===== config.mk =====
export PLATFORM = asap7
export DESIGN_NAME = mips_muldiv_unit_flat
export DESIGN_NICKNAME = d
export VERILOG_FILES = /design/src/rtl/mips_pkg.sv /design/src/rtl/mips_muldiv_unit_if.sv /design/src/rtl/mips_muldiv_unit_step.sv /design/src/rtl/mips_muldiv_unit.sv /design/src/flat_wrapper.sv
export SDC_FILE = /design/constraint.sdc
export NUM_CORES = 1
export LEC_CHECK = 0
export ABC_AREA = 0
export CAP_MARGIN = 15
export CORE_UTILIZATION = 55
export CORNER = TC
export CTS_CLUSTER_SIZE = 8
export DETAILED_ROUTE_END_ITERATION = 16
export DONT_BUFFER_PORTS = 1
export MAX_ROUTING_LAYER = M5
export PLACE_DENSITY = 0.7
export SETUP_SLACK_MARGIN = 10.0
export SLEW_MARGIN = 5
export SYNTH_ARGS = -nofsm -noshare
export SYNTH_HDL_FRONTEND = slang
export SYNTH_SLANG_ARGS = --single-unit

===== constraint.sdc =====
# times in ps, capacitances in fF
create_clock -name clk -period 800 [get_ports clk]
set_clock_uncertainty 20 [all_clocks]
set_input_delay 40 -clock clk [delete_from_list [all_inputs] [get_ports clk]]
set_output_delay 40 -clock clk [all_outputs]
set_load 1 [all_outputs]

===== src/rtl/mips_pkg.sv =====
// Shared MIPS core definitions used by the multiply/divide unit.
//  - muldiv_op_t : operation code presented to mips_muldiv_unit
//  - ALU_*       : alucontrol encodings that select a muldiv operation
//  - muldiv_ctx_t: per-operation sign/corner-case context latched at start
package mips_pkg;

   typedef enum logic [2:0] {
      NOP   = 3'd0,
      MULT  = 3'd1,
      MULTU = 3'd2,
      DIV   = 3'd3,
      DIVU  = 3'd4,
      MTHI  = 3'd5,
      MTLO  = 3'd6
   } muldiv_op_t;

   localparam logic [4:0] ALU_MULT  = 5'b00111;
   localparam logic [4:0] ALU_MULTU = 5'b01000;
   localparam logic [4:0] ALU_DIV   = 5'b01111;
   localparam logic [4:0] ALU_DIVU  = 5'b10000;
   localparam logic [4:0] ALU_MTHI  = 5'b10001;
   localparam logic [4:0] ALU_MTLO  = 5'b10010;

   typedef struct packed {
      logic is_div;    // datapath runs shift-subtract instead of shift-add
      logic neg_res;   // negate product / quotient at the end
      logic neg_rem;   // remainder takes the sign of a negative dividend
      logic div_zero;  // divisor was zero: quotient forced to all ones
   } muldiv_ctx_t;

   function automatic muldiv_op_t alu_to_muldiv(input logic [4:0] alucontrol);
      case (alucontrol)
         ALU_MULT:  return MULT;
         ALU_MULTU: return MULTU;
         ALU_DIV:   return DIV;
         ALU_DIVU:  return DIVU;
         ALU_MTHI:  return MTHI;
         ALU_MTLO:  return MTLO;
         default:   return NOP;
      endcase
   endfunction

endpackage


===== src/rtl/mips_muldiv_unit_if.sv =====
// Execute-stage request/result bundle between the core and the muldiv unit.
//  master (core): drives start, op, a, b; reads busy, done, hi, lo
//  slave  (unit): the reverse
import mips_pkg::*;

interface mips_muldiv_unit_if #(parameter int WIDTH = 32);
   logic             start;
   muldiv_op_t       op;
   logic [WIDTH-1:0] a;
   logic [WIDTH-1:0] b;
   logic             busy;
   logic             done;
   logic [WIDTH-1:0] hi;
   logic [WIDTH-1:0] lo;

   modport master (output start, op, a, b, input  busy, done, hi, lo);
   modport slave  (input  start, op, a, b, output busy, done, hi, lo);
endinterface


===== src/rtl/mips_muldiv_unit_step.sv =====
// muldiv_step: one combinational iteration of the shared datapath.
//  is_div  in   select restoring-divide step (1) or shift-add multiply step (0)
//  acc     in   2*WIDTH working register
//               multiply: {partial product high, remaining multiplier bits}
//               divide  : {partial remainder, dividend bits / quotient bits}
//  opnd    in   multiplicand magnitude or divisor magnitude
//  acc_nxt out  working register after this iteration
module muldiv_step #(parameter int WIDTH = 32) (
   input  logic               is_div,
   input  logic [2*WIDTH-1:0] acc,
   input  logic [WIDTH-1:0]   opnd,
   output logic [2*WIDTH-1:0] acc_nxt
);
   logic [WIDTH:0] sum;
   logic [WIDTH:0] shifted;
   logic [WIDTH:0] trial;

   always_comb begin
      // multiply: add multiplicand when the current multiplier bit is set, keep the carry
      sum     = {1'b0, acc[2*WIDTH-1:WIDTH]} + (acc[0] ? {1'b0, opnd} : '0);
      // divide: bring the next dividend bit into the remainder and try the subtract
      shifted = {acc[2*WIDTH-1:WIDTH], acc[WIDTH-1]};
      trial   = shifted - {1'b0, opnd};
      if (is_div) begin
         // shifted < 2*divisor, so trial's top bit is a clean borrow flag
         if (!trial[WIDTH]) acc_nxt = {trial[WIDTH-1:0],   acc[WIDTH-2:0], 1'b1};
         else               acc_nxt = {shifted[WIDTH-1:0], acc[WIDTH-2:0], 1'b0};
      end else begin
         acc_nxt = {sum, acc[WIDTH-1:1]};
      end
   end
endmodule


===== src/rtl/mips_muldiv_unit.sv =====
// mips_muldiv_unit: iterative multiply/divide unit owning HI/LO.
//  clk        in  rising-edge clock
//  reset      in  asynchronous active-low reset
//  clk_enable in  global stall; 0 freezes all state including done
//  bus        slave side of mips_muldiv_unit_if (start/op/a/b in, busy/done/hi/lo out)
// Operands are converted to magnitudes on acceptance, run through WIDTH
// iterations of muldiv_step, then sign-corrected and written to HI/LO in FIX.
import mips_pkg::*;

module mips_muldiv_unit #(parameter int WIDTH = 32) (
   input  logic              clk,
   input  logic              reset,
   input  logic              clk_enable,
   mips_muldiv_unit_if.slave bus
);
   localparam int CW = $clog2(WIDTH);

   typedef enum logic [1:0] {IDLE, CALC, FIX} state_t;

   state_t             state;
   logic [CW-1:0]      cnt;
   logic [2*WIDTH-1:0] acc, acc_nxt;
   logic [WIDTH-1:0]   opnd, hi_q, lo_q;
   muldiv_ctx_t        ctx;
   logic               busy_q, done_q;

   logic               signed_op, sa, sb;
   logic [WIDTH-1:0]   mag_a, mag_b;
   logic [2*WIDTH-1:0] prod_fix;
   logic [WIDTH-1:0]   quo_fix, rem_fix;

   muldiv_step #(.WIDTH(WIDTH)) u_step (
      .is_div (ctx.is_div),
      .acc    (acc),
      .opnd   (opnd),
      .acc_nxt(acc_nxt)
   );

   always_comb begin
      signed_op = (bus.op == MULT) || (bus.op == DIV);
      sa        = signed_op & bus.a[WIDTH-1];
      sb        = signed_op & bus.b[WIDTH-1];
      // 0x80000000 negates to itself, which is the correct unsigned magnitude
      mag_a     = sa ? -bus.a : bus.a;
      mag_b     = sb ? -bus.b : bus.b;
   end

   always_comb begin
      prod_fix = ctx.neg_res ? -acc : acc;
      quo_fix  = ctx.div_zero ? '1 : (ctx.neg_res ? -acc[WIDTH-1:0] : acc[WIDTH-1:0]);
      // with a zero divisor the remainder is |a|, so the sign fix restores a exactly
      rem_fix  = ctx.neg_rem ? -acc[2*WIDTH-1:WIDTH] : acc[2*WIDTH-1:WIDTH];
   end

   always_ff @(posedge clk or negedge reset) begin
      if (!reset) begin
         state  <= IDLE;
         cnt    <= '0;
         acc    <= '0;
         opnd   <= '0;
         ctx    <= '0;
         hi_q   <= '0;
         lo_q   <= '0;
         busy_q <= 1'b0;
         done_q <= 1'b0;
      end else if (clk_enable) begin
         done_q <= 1'b0;
         case (state)
            IDLE: begin
               if (bus.start) begin
                  case (bus.op)
                     MTHI: hi_q <= bus.a;
                     MTLO: lo_q <= bus.a;
                     MULT, MULTU, DIV, DIVU: begin
                        if ((bus.op == DIV) || (bus.op == DIVU)) begin
                           acc  <= {{WIDTH{1'b0}}, mag_a};
                           opnd <= mag_b;
                        end else begin
                           acc  <= {{WIDTH{1'b0}}, mag_b};
                           opnd <= mag_a;
                        end
                        ctx.is_div   <= (bus.op == DIV) || (bus.op == DIVU);
                        ctx.neg_res  <= sa ^ sb;
                        ctx.neg_rem  <= sa;
                        ctx.div_zero <= (bus.b == '0);
                        cnt          <= '0;
                        busy_q       <= 1'b1;
                        state        <= CALC;
                     end
                     default: ;
                  endcase
               end
            end
            CALC: begin
               acc <= acc_nxt;
               cnt <= cnt + 1'b1;
               if (cnt == CW'(WIDTH-1)) state <= FIX;
            end
            FIX: begin
               if (ctx.is_div) begin
                  lo_q <= quo_fix;
                  hi_q <= rem_fix;
               end else begin
                  {hi_q, lo_q} <= prod_fix;
               end
               done_q <= 1'b1;
               busy_q <= 1'b0;
               cnt    <= '0;
               state  <= IDLE;
            end
            default: state <= IDLE;
         endcase
      end
   end

   assign bus.busy = busy_q;
   assign bus.done = done_q;
   assign bus.hi   = hi_q;
   assign bus.lo   = lo_q;
endmodule

===== src/flat_wrapper.sv =====
// flat-port wrapper written by rule: the top's interface ports become plain ports
module mips_muldiv_unit_flat 
#(parameter int WIDTH = 32)
  (clk, reset, clk_enable, bus_start, bus_op, bus_a, bus_b, bus_busy, bus_done, bus_hi, bus_lo);
  mips_muldiv_unit_if #(.WIDTH(WIDTH)) bus_i ();
  input  logic clk;
  input  logic reset;
  input  logic clk_enable;
  input wire logic [$bits(bus_i.start)-1:0] bus_start;
  input wire logic [$bits(bus_i.op)-1:0] bus_op;
  input wire logic [$bits(bus_i.a)-1:0] bus_a;
  input wire logic [$bits(bus_i.b)-1:0] bus_b;
  output wire logic [$bits(bus_i.busy)-1:0] bus_busy;
  output wire logic [$bits(bus_i.done)-1:0] bus_done;
  output wire logic [$bits(bus_i.hi)-1:0] bus_hi;
  output wire logic [$bits(bus_i.lo)-1:0] bus_lo;
  assign bus_i.start = bus_start;
  assign bus_i.op = bus_op;
  assign bus_i.a = bus_a;
  assign bus_i.b = bus_b;
  assign bus_busy = bus_i.busy;
  assign bus_done = bus_i.done;
  assign bus_hi = bus_i.hi;
  assign bus_lo = bus_i.lo;
  mips_muldiv_unit #(.WIDTH(WIDTH)) u_core (.clk(clk), .reset(reset), .clk_enable(clk_enable), .bus(bus_i));
endmodule

==> impl_metrics.json, run 1 <==
{
  "r2r-start": "u_core.acc[44]$_DFFE_PN0P_",
  "avgSynthCellArea_um2": 0.1228,
  "gp_congestion": 0.7191,
  "layout_common_cells": "AO21x1 (258), XNOR2x2 (227), INVx1 (182)",
  "dieArea_um2": 604.4,
  "ir_drop_mv": 3.690,
  "worstSetupStartpointType": "flip-flop",
  "leakagePower_nw": 248.3,
  "post_dp_cell_area_um2": 281.2,
  "numCtsBuffers": 17,
  "synth_seq_cells": 173,
  "final_antenna_net_count": 0,
  "die_height_um": 24.59,
  "drc": 0,
  "grt_first_pass_wirelength_mm": 12.31,
  "grt_pass1_vias": 19728,
  "crit_path_end": "u_core.acc[41]$_DFFE_PN0P_",
  "rsz0062_at_grt": "no",
  "layout-drive-gt1-share": 0.4115,
  "r2r_slack_ps": 198,
  "firstDrtPassIters": 4,
  "hold_class": "in2reg",
  "clock_latency_ps": 87,
  "startpoint": "u_core.acc[44]$_DFFE_PN0P_",
  "routed_wl_mm": 8.646,
  "core_area_um2": 504.6,
  "r2r.worst_path.cells": 11,
  "rows": 83,
  "final_common_cell": "AO21x1",
  "slew_headroom": 0.1124,
  "grtUsageTotal": 0.2167,
  "slew_violations": 0,
  "max-cap-violations": 0,
  "synth.yosys.seq_area_share": 0.2338,
  "fill_cells": 2648,
  "fin_nets": 2524,
  "ys_async_sr_fraction": 1.000,
  "syn_to_final_growth_pct": 7.499,
  "status": "finished clean",
  "detail_route.vias_per_cell": 9.174,
  "synth_cells": 2284,
  "min_period_over_period": 0.7526,
  "die_w_um": 24.59,
  "io_pins": 137,
  "cts.path.max_buffers": 2,
  "antenna_cells": 0,
  "path_max_fanout": 22,
  "finalSetupViolCount": 0,
  "grt_start_max_net_pins": 154,
  "cts_tree": "built",
  "clock_sinks": 173,
  "tns_ps": 0,
  "reg2reg_to": "u_core.acc[41]$_DFFE_PN0P_",
  "finalHoldViolations": 0,
  "final_area_um2": 301.6,
  "tightest_slew_ps": 284.0,
  "crit_path_end_kind": "flip-flop",
  "required_ps": 854,
  "htreeDepth": 4,
  "hpwl_mm": 6.299,
  "clk_pin_slew_worst_paths_ps": 16,
  "crit_type": "reg2reg",
  "fmax_ghz": 1.661,
  "port_buffers": 0,
  "synth_warnings": 1,
  "arrival_ps": 656,
  "start_util": 0.5560,
  "synth-main-ff-cell": "DFFASRHQNx1",
  "synth_cell_type_count": 42,
  "powerDensity_nw_per_um2": 9943,
  "grt_overflow_total": 0,
  "root_buffer": "BUFx8",
  "syn_area_um2": 280.5,
  "wl_per_cell_um": 3.287,
  "vias": 24127,
  "min_period_ps": 602.1,
  "drt_iter0_markers": 720
}
==> power breakdown <==
group,internal (mW),total (mW),switching [mW]
clock network,0.159,0.305,0.145
logic,1.07,2.06,0.990
registers,0.407,0.638,0.231
==> area by class of cell <==
| class | count | area [um2] | share of cell area |
|---|---|---|---|
| clock buffers | 17 | 5.307 | 0.01760 |
| clock inverters | 15 | 3.849 | 0.01276 |
| inverters | 184 | 8.077 | 0.02678 |
| multi-input cells | 1742 | 193.4 | 0.6412 |
| flip-flops and latches | 173 | 65.58 | 0.2175 |
| well taps | 166 | 4.841 | 0.01605 |
| tie cells | 173 | 7.567 | 0.02509 |
| repair buffers | 160 | 12.98 | 0.04303 |
==> critical path, stage by stage, from the launching register on <==
cell,delay (ps)
DFFASRHQNx1,117
INVx1,75
AO22x1,50
AO221x1,30
OA211x2,42
AO32x1,37
OR4x1,44
AND4x1,23
BUFx3,43
NOR2x1,23
XNOR2x2,37
AO222x2,42
==> routing by layer <==
metal	global-route usage	routed length (um)
M6	-	0
M3	0.3148	3965
M7	-	0
M2	0.3926	2865
M4	0.07553	1585
M5	0.03409	229
==> synth_stat cells, drive strengths merged, types with 26 or more instances <==
library cell  number  area (um2)
AO221             32       4.666
INV              184       8.063
OR4               32       3.266
DFFASRHQN        173       65.58
AND4              43       4.389
AND3              88       7.698
NAND2            123       10.76
OAI21             36       4.199
XOR2              26       4.170
OR3              104       9.098
AOI21             42       4.899
AND2             131       11.46
AO21             259       22.66
OA211            130       15.16
OA21             156       15.92
BUF              184       13.49
OR2               68       5.949
MAJ               26       3.412
NOR2              67       5.861
XNOR2            231       37.11
==> per-stage QoR <==
| stage | utilization | hold slack (ps) | power (mW) | std cells | worst slack (ps) |
|---|---|---|---|---|---|
| 4_1_cts | 0.5949 | 0.06888 | 2.957 | 2621 | 210.6 |
| 3_3_place_gp | 0.5568 | 14.61 | 2.596 | 2454 | 213.0 |
| 6_report | 0.5976 | 3.479 | 2.999 | 2630 | 197.9 |
| 2_1_floorplan | - | -1.163 | 2.403 | 2456 | 116.4 |
| 3_5_place_dp | 0.5572 | 16.12 | 2.612 | 2455 | 211.6 |
| 5_1_grt | 0.5976 | 0.8932 | 3.072 | 2630 | 184.3 |
==> worst min path at each step <==
stage / from / to / cells past startpoint
global placement: reset / u_core.acc[9]$_DFFE_PN0P_ / 0
detailed placement: reset / u_core.acc[11]$_DFFE_PN0P_ / 0
global route: bus_b[0] / u_core.acc[0]$_DFFE_PN0P_ / 4
floorplan: reset / u_core.acc[0]$_DFFE_PN0P_ / 0
CTS: bus_b[8] / u_core.opnd[8]$_DFFE_PN0P_ / 4
finish: bus_a[17] / u_core.bus.hi[17]$_DFFE_PN0P_ / 5
==> flip-flops by register name, summed over array words and instances, names as in the netlist <==
signal / count
u_core.bus.hi: 32
u_core.cnt: 5
u_core.bus.lo: 32
u_core.opnd: 32
u_core.ctx: 4
u_core.acc: 64
u_core.bus.done: 1
u_core.bus.busy: 1
u_core.state: 2
==> logic make-up after synthesis <==
group / Yosys count / synth area share
AOI/OAI and AO/OA: 770 / 0.3069
xor gates and xnor gates: 257 / 0.1471
adders and majority gates: 28 / 0.01362
buffers and inverters: 368 / 0.07681
DFF: 173 / 0.2338
other: 1 / 0.0001559
and+or+nand+nor: 687 / 0.2217
==> what timing repair did <==
| item | in CTS | in global routing |
|---|---|---|
| endpoints found under the hold margin | 283 | 46 |
| setup endpoints to repair | 0 | 0 |
| hold buffers | 134 | 7 |
| setup buffers | 0 | 0 |
Note: power is estimated with default switching activity, not from simulation.
==> run 2, diff against run 1 <==
==> constraint.sdc (replaced) <==
# times in ps, capacitances in fF
create_clock -name clk -period 570 [get_ports clk]
set_clock_uncertainty 20 [all_clocks]
set_input_delay 28.5 -clock clk [delete_from_list [all_inputs] [get_ports clk]]
set_output_delay 28.5 -clock clk [all_outputs]
set_load 1 [all_outputs]
==> run 2 against run 1 <==
  * The run now ends with hold timing unresolved
  * Global-route usage grew 0.098 points
  * Worst hold slack lost 7.4 ps
  * Worst setup slack lost 170 ps
  * Via count grew 0.75%
==> impl_metrics.json, run 2 (synthesis gave the netlist of run 1 again) <==
{
  "status": "finished with violations",
  "violations": "hold timing",
  "p_sw_mw": 1.934,
  "root_buffer": "BUFx8",
  "fin_cells": 2752,
  "vias": 24309,
  "syn_to_final_growth_pct": 10.64,
  "fin_nets": 2646,
  "finalSetupViolCount": 0,
  "grt_overflow_total": 0,
  "post_dp_cell_area_um2": 287.1,
  "routed_wl_mm": 8.612,
  "crit_type": "reg2reg",
  "r2r_slack_ps": 29,
  "hpwl_mm": 6.337,
  "routedLengthm2_mm": 2.865,
  "min_period_over_period": 0.9489,
  "reg2reg_to": "u_core.acc[60]$_DFFE_PN0P_",
  "max-cap-violations": 0,
  "final_area_um2": 310.4,
  "arrival_ps": 584,
  "clock_latency_ps": 87,
  "top_layer_used": "M5",
  "pwr-share-seq": 0.180,
  "required_ps": 613,
  "clkPwrFrac": 0.099,
  "dieArea_um2": 604.4,
  "min_period_ps": 540.9,
  "io_pins": 137,
  "numCtsBuffers": 17,
  "holdWs_ps": -3.934,
  "p_comb_frac": 0.722,
  "leakagePower_nw": 262.4,
  "start_util": 0.5560,
  "dp.cells": 2521,
  "drc": 0,
  "cts.path.max_buffers": 2,
  "wl_m4_mm": 1.581,
  "clk_pin_slew_worst_paths_ps": 16,
  "grtUsageTotal": 0.2177,
  "hold_class": "in2async",
  "powerDensity_nw_per_um2": 13850,
  "rows": 83,
  "p_int_mw": 2.367,
  "die_height_um": 24.59,
  "gp_congestion": 0.7174,
  "worstSetupStartpointType": "flip-flop",
  "layout-drive-gt1-share": 0.4397,
  "core_area_um2": 504.6,
  "grt_first_pass_wirelength_mm": 12.40,
  "detail_route.vias_per_cell": 8.833,
  "r2r-start": "u_core.acc[0]$_DFFE_PN0P_",
  "crit_path_end_kind": "flip-flop",
  "wl_m3_mm": 3.990,
  "path_max_fanout": 71,
  "regMostFlops": "u_core.acc",
  "drt_iter0_markers": 838,
  "wl_per_cell_um": 3.129,
  "finalHoldViolations": 2,
  "fmax_ghz": 1.849,
  "fin_total_pwr_mw": 4.300,
  "port_buffers": 0,
  "pre_cts_ws_ps": 46.65,
  "die_w_um": 24.59,
  "clock_sinks": 173,
  "firstDrtPassIters": 4,
  "slew_headroom": 0.1473,
  "final_critical_path_setup_slack_ps": 29.10,
  "final_antenna_net_count": 0,
  "grt_pass1_vias": 20087,
  "ir_drop_mv": 4.589,
  "final_common_cell": "AO21x1",
  "slew_violations": 0,
  "layout_common_cells": "AO21x1 (257), XNOR2x2 (227), BUFx2 (196)",
  "rsz0062_at_grt": "no",
  "switching_share": 0.4496,
  "grt_start_max_net_pins": 119,
  "r2r.worst_path.cells": 11,
  "cts_tree": "built",
  "antenna_cells": 0,
  "largest_reg_flops": 64,
  "htreeDepth": 4,
  "tightest_slew_ps": 272.9
}
==> run 2: how the worst max path moves through the flow <==
stage,startpoint,endpoint,slack (ps)
after floorplan,u_core.acc[0]$_DFFE_PN0P_,u_core.acc[57]$_DFFE_PN0P_,-17
after global placement,u_core.acc[32]$_DFFE_PN0P_,u_core.acc[38]$_DFFE_PN0P_,52
after detailed placement,u_core.acc[32]$_DFFE_PN0P_,u_core.acc[38]$_DFFE_PN0P_,47
after CTS,u_core.acc[32]$_DFFE_PN0P_,u_core.acc[38]$_DFFE_PN0P_,44
after global routing,u_core.acc[32]$_DFFE_PN0P_,u_core.acc[38]$_DFFE_PN0P_,23
final,u_core.acc[0]$_DFFE_PN0P_,u_core.acc[60]$_DFFE_PN0P_,29
==> run 2: power groups by stage <==
stage	combinational (mW)	sequential [mW]	clock [mW]
finish	3.10	0.774	0.424
global placement	2.94	0.772	0
detailed placement	2.96	0.775	0
CTS	3.05	0.767	0.423
global route	3.19	0.782	0.434
floorplan	2.72	0.682	0
==> run 2: worst max-delay path, cell delays in order, from the launching register on <==
cell and delay, ps:
DFFASRHQNx1 78, BUFx10 46, BUFx3 69, OR4x1 52, AO31x2 27, AO221x1 31, OA211x2 35, OA22x2 26
OA21x2 18, XOR2x2 27, NAND2x1 11, AO32x1 27
==> run 2: cell type report <==
type,instances,area [um2]
inverters,184,8.077
flip-flops and latches,173,65.58
clock buffers,18,5.482
repair buffers,282,22.42
well taps,166,4.841
clock inverters,14,3.018
tie cells,173,7.567
fillers,2733,194.2
multi-input cells,1742,193.4
==> run 2: repair_timing <==
action / CTS / global route
hold endpoints to repair: 308 / 2
setup buffers: 0 / 0
hold buffers: 197 / 2
==> run 2: per-stage QoR <==
stage | utilization | setup TNS, ps
after global routing | 0.6151 | 0
after global placement | 0.5689 | 0
after CTS | 0.6148 | 0
after floorplan | - | -35.82
final | 0.6151 | 0
after detailed placement | 0.5689 | 0
==> run 2: per-layer routing <==
layer	vias up	global-route usage
M3	2432	0.3194
M5	0	0.02746
M4	171	0.06651
M7	-	-
M1	8488	-
M6	0	-
M2	13218	0.4055
==> run 3, diff against run 2 <==
--- a/config.mk
+++ b/config.mk
@@ -18,4 +18,7 @@
 export SLEW_MARGIN = 5
 export SYNTH_ARGS = -nofsm -noshare
 export SYNTH_HDL_FRONTEND = slang
+export SYNTH_HIERARCHICAL = 1
+export SYNTH_MINIMUM_KEEP_SIZE = 0
 export SYNTH_SLANG_ARGS = --single-unit
+export TNS_END_PERCENT = 100
==> run 3 against run 2 <==
  * Largest cell class unchanged
  * Worst hold slack better by 7.5 ps
  * The flow now finishes without violations
  * Combinational power is 11% higher
  * Highest routed layer unchanged
  * Flip-flop and latch count stayed put
  * Clock power is 4% lower
  * Count of clock-buffer cells in the layout stayed put
  * Maximum frequency is 4.6% lower
  * Critical endpoint is now u_core/acc[60]$_DFFE_PN0P_
  * Routed wire length is 8.1% higher
  * First-iteration DRC count is 7.2% lower
==> impl_metrics.json, run 3 <==
{
  "syn_area_um2": 299.2,
  "status": "finished clean",
  "gp_congestion": 0.7169,
  "yosysTopAreaCell": "DFFASRHQNx1",
  "cts.path.max_buffers": 2,
  "fin_nets": 2868,
  "dp.cells": 2742,
  "routed_wl_mm": 9.311,
  "synth.yosys.seq_area_share": 0.2192,
  "min_period_ps": 567.1,
  "numCtsBuffers": 17,
  "rsz0062_at_grt": "yes",
  "io_pins": 137,
  "ys_async_sr_fraction": 1.000,
  "fin_cells": 2980,
  "powerDensity_nw_per_um2": 13850,
  "clock_latency_ps": 83,
  "r2r_slack_ps": 3,
  "ir_drop_mv": 4.314,
  "tightest_slew_ps": 268.4,
  "avgSynthCellArea_um2": 0.1196,
  "wl_m3_mm": 4.255,
  "htreeDepth": 4,
  "antenna_cells": 0,
  "firstDrtPassIters": 7,
  "worstSetupStartpointType": "flip-flop",
  "drt_iter0_markers": 778,
  "die_w_um": 25.32,
  "die_height_um": 25.32,
  "final_antenna_net_count": 0,
  "detail_route.vias_per_cell": 8.890,
  "leakagePower_nw": 259.1,
  "synth_cell_type_count": 48,
  "finalHoldViolations": 0,
  "hp-start": "bus_b[15]",
  "wl_per_cell_um": 3.124,
  "regMostFlops": "u_core/acc",
  "drc": 0,
  "seq_area_um2": 65.58,
  "clock_sinks": 173,
  "slew_violations": 0,
  "fmax_ghz": 1.763,
  "grt_overflow_total": 0,
  "clk_pin_slew_worst_paths_ps": 17,
  "synth_top_area_share": 0.2192,
  "hpwl_mm": 6.948,
  "r2r-start": "u_core/acc[0]$_DFFE_PN0P_",
  "synth_warnings": 34,
  "port_buffers": 0,
  "crit_path_end_kind": "flip-flop",
  "largest_reg_flops": 64,
  "core_area_um2": 540.4,
  "min_period_over_period": 0.9949,
  "final_common_cell": "INVx1",
  "synth-main-ff-cell": "DFFASRHQNx1",
  "root_buffer": "BUFx8",
  "tns_ps": 0,
  "multi_input_area_um2": 209.1,
  "grtUsageTotal": 0.2204,
  "dieArea_um2": 641.2,
  "grt_first_pass_wirelength_mm": 13.45,
  "synthTopCellsByArea": "DFFASRHQNx1 (22%), XNOR2x2 (11%), AO21x1 (7.4%)",
  "start_util": 0.5536,
  "vias": 26491,
  "grt_start_max_net_pins": 136,
  "synth_seq_cells": 173,
  "required_ps": 610,
  "grt_pass1_vias": 22422,
  "fill_cells": 2910,
  "layout-drive-gt1-share": 0.4330,
  "arrival_ps": 607,
  "finalSetupViolCount": 0,
  "slew_headroom": 0.1613,
  "startpoint": "u_core/acc[0]$_DFFE_PN0P_",
  "routedLengthm2_mm": 3.021,
  "hold_class": "in2reg",
  "synth_cells": 2501,
  "crit_type": "reg2reg",
  "syn_to_final_growth_pct": 10.22,
  "cts_tree": "built",
  "wl_m4_mm": 1.750,
  "max-cap-violations": 0,
  "ys_top_cells_by_count": "INVx1 (259), AO21x1 (252), XNOR2x2 (209)",
  "path_max_fanout": 81,
  "yosysMostFrequentCell": "INVx1",
  "rows": 86,
  "layout_common_cells": "INVx1 (251), AO21x1 (250), XNOR2x2 (209)"
}
==> run 3: cell count changes in the layout (fill, tap and decap cells not counted), sizes merged, moves of 26 or more <==
cell	before	now
AND2	131	207
MAJ	26	53
AND5	12	38
OA211	130	84
AND4	43	86
INV	192	268
OA21	156	186
==> run 3: report_power, final <==
part	internal, mW	switching [mW]	total (mW)	leakage, nW
logic	1.77	1.68	3.44	219
registers	0.547	0.167	0.715	29.1
clock network	0.219	0.188	0.408	10.8
==> run 3: path summary, 6_finish.rpt <==
check	cells past startpoint	end
worst min register to register	1	u_core/opnd[20]$_DFFE_PN0P_
worst max-delay path	13	u_core/acc[60]$_DFFE_PN0P_
min in group asynchronous	5	u_core/bus.hi[5]$_DFFE_PN0P_
worst min-delay path	5	u_core/acc[15]$_DFFE_PN0P_
worst max register to register	13	u_core/acc[60]$_DFFE_PN0P_
max in group asynchronous	5	u_core/opnd[9]$_DFFE_PN0P_
==> run 3: final cells by class <==
class	instances	share of cell area
clock buffers	18	0.01632
clock inverters	14	0.008225
inverters	259	0.03489
multi-input cells	1888	0.6342
flip-flops and latches	173	0.1989
well taps	172	0.01521
tie cells	173	0.02295
repair buffers	283	0.06934
==> run 3: critical path, stage by stage, from the launching register on <==
cell and delay [ps]:
DFFASRHQNx1 66, INVx3 17, BUFx10 32, AND2x4 60
AND3x1 19, OR3x1 37, AND2x2 29, AND3x1 17
OR3x1 30, AO21x2 33, AO221x1 35, XNOR2x2 32
OA22x2 22, AO32x1 24
==> run 3: cell families (layout without fill, tap and decap cells) <==
family | count (synthesis) | count (layout) | synth area share
AO/OA/AOI/OAI | 757 | 757 | 0.2775
XOR/XNOR | 267 | 267 | 0.1436
adder cells (fa/ha/maj) | 55 | 55 | 0.02461
buffers and inverters | 439 | 574 | 0.08383
flip-flops | 173 | 173 | 0.2192
other | 1 | 173 | 0.0001462
AND/OR/NAND/NOR | 809 | 809 | 0.2510
==> run 3: layer usage <==
layer	track usage	share of wire
M5	0.03399	0.030
M3	0.3234	0.46
M6	-	0
M7	-	0
M4	0.07865	0.19
M2	0.3945	0.32
==> run 3: repair_timing <==
action / CTS / global route
cloned: 0 / 0
pin swaps: 0 / 13
setup buffers: 0 / 10
hold endpoints to repair: 345 / 0
endpoints found under the setup margin: 7 / 30
hold buffers: 196 / 0
==> run 3: through the flow <==
stage | hold WS [ps] | setup WS (ps) | utilization | area, um2 | power, mW
after floorplan | -12.66 | -37.50 | - | 307.8 | 3.635
after global placement | -9.164 | 12.69 | 0.5652 | 305.5 | 3.981
after detailed placement | -8.322 | 5.894 | 0.5652 | 305.5 | 4.007
after CTS | 0.1105 | 11.19 | 0.6071 | 328.1 | 4.481
after global routing | 1.108 | 8.469 | 0.6101 | 329.7 | 4.684
final | 3.544 | 2.908 | 0.6101 | 329.7 | 4.565
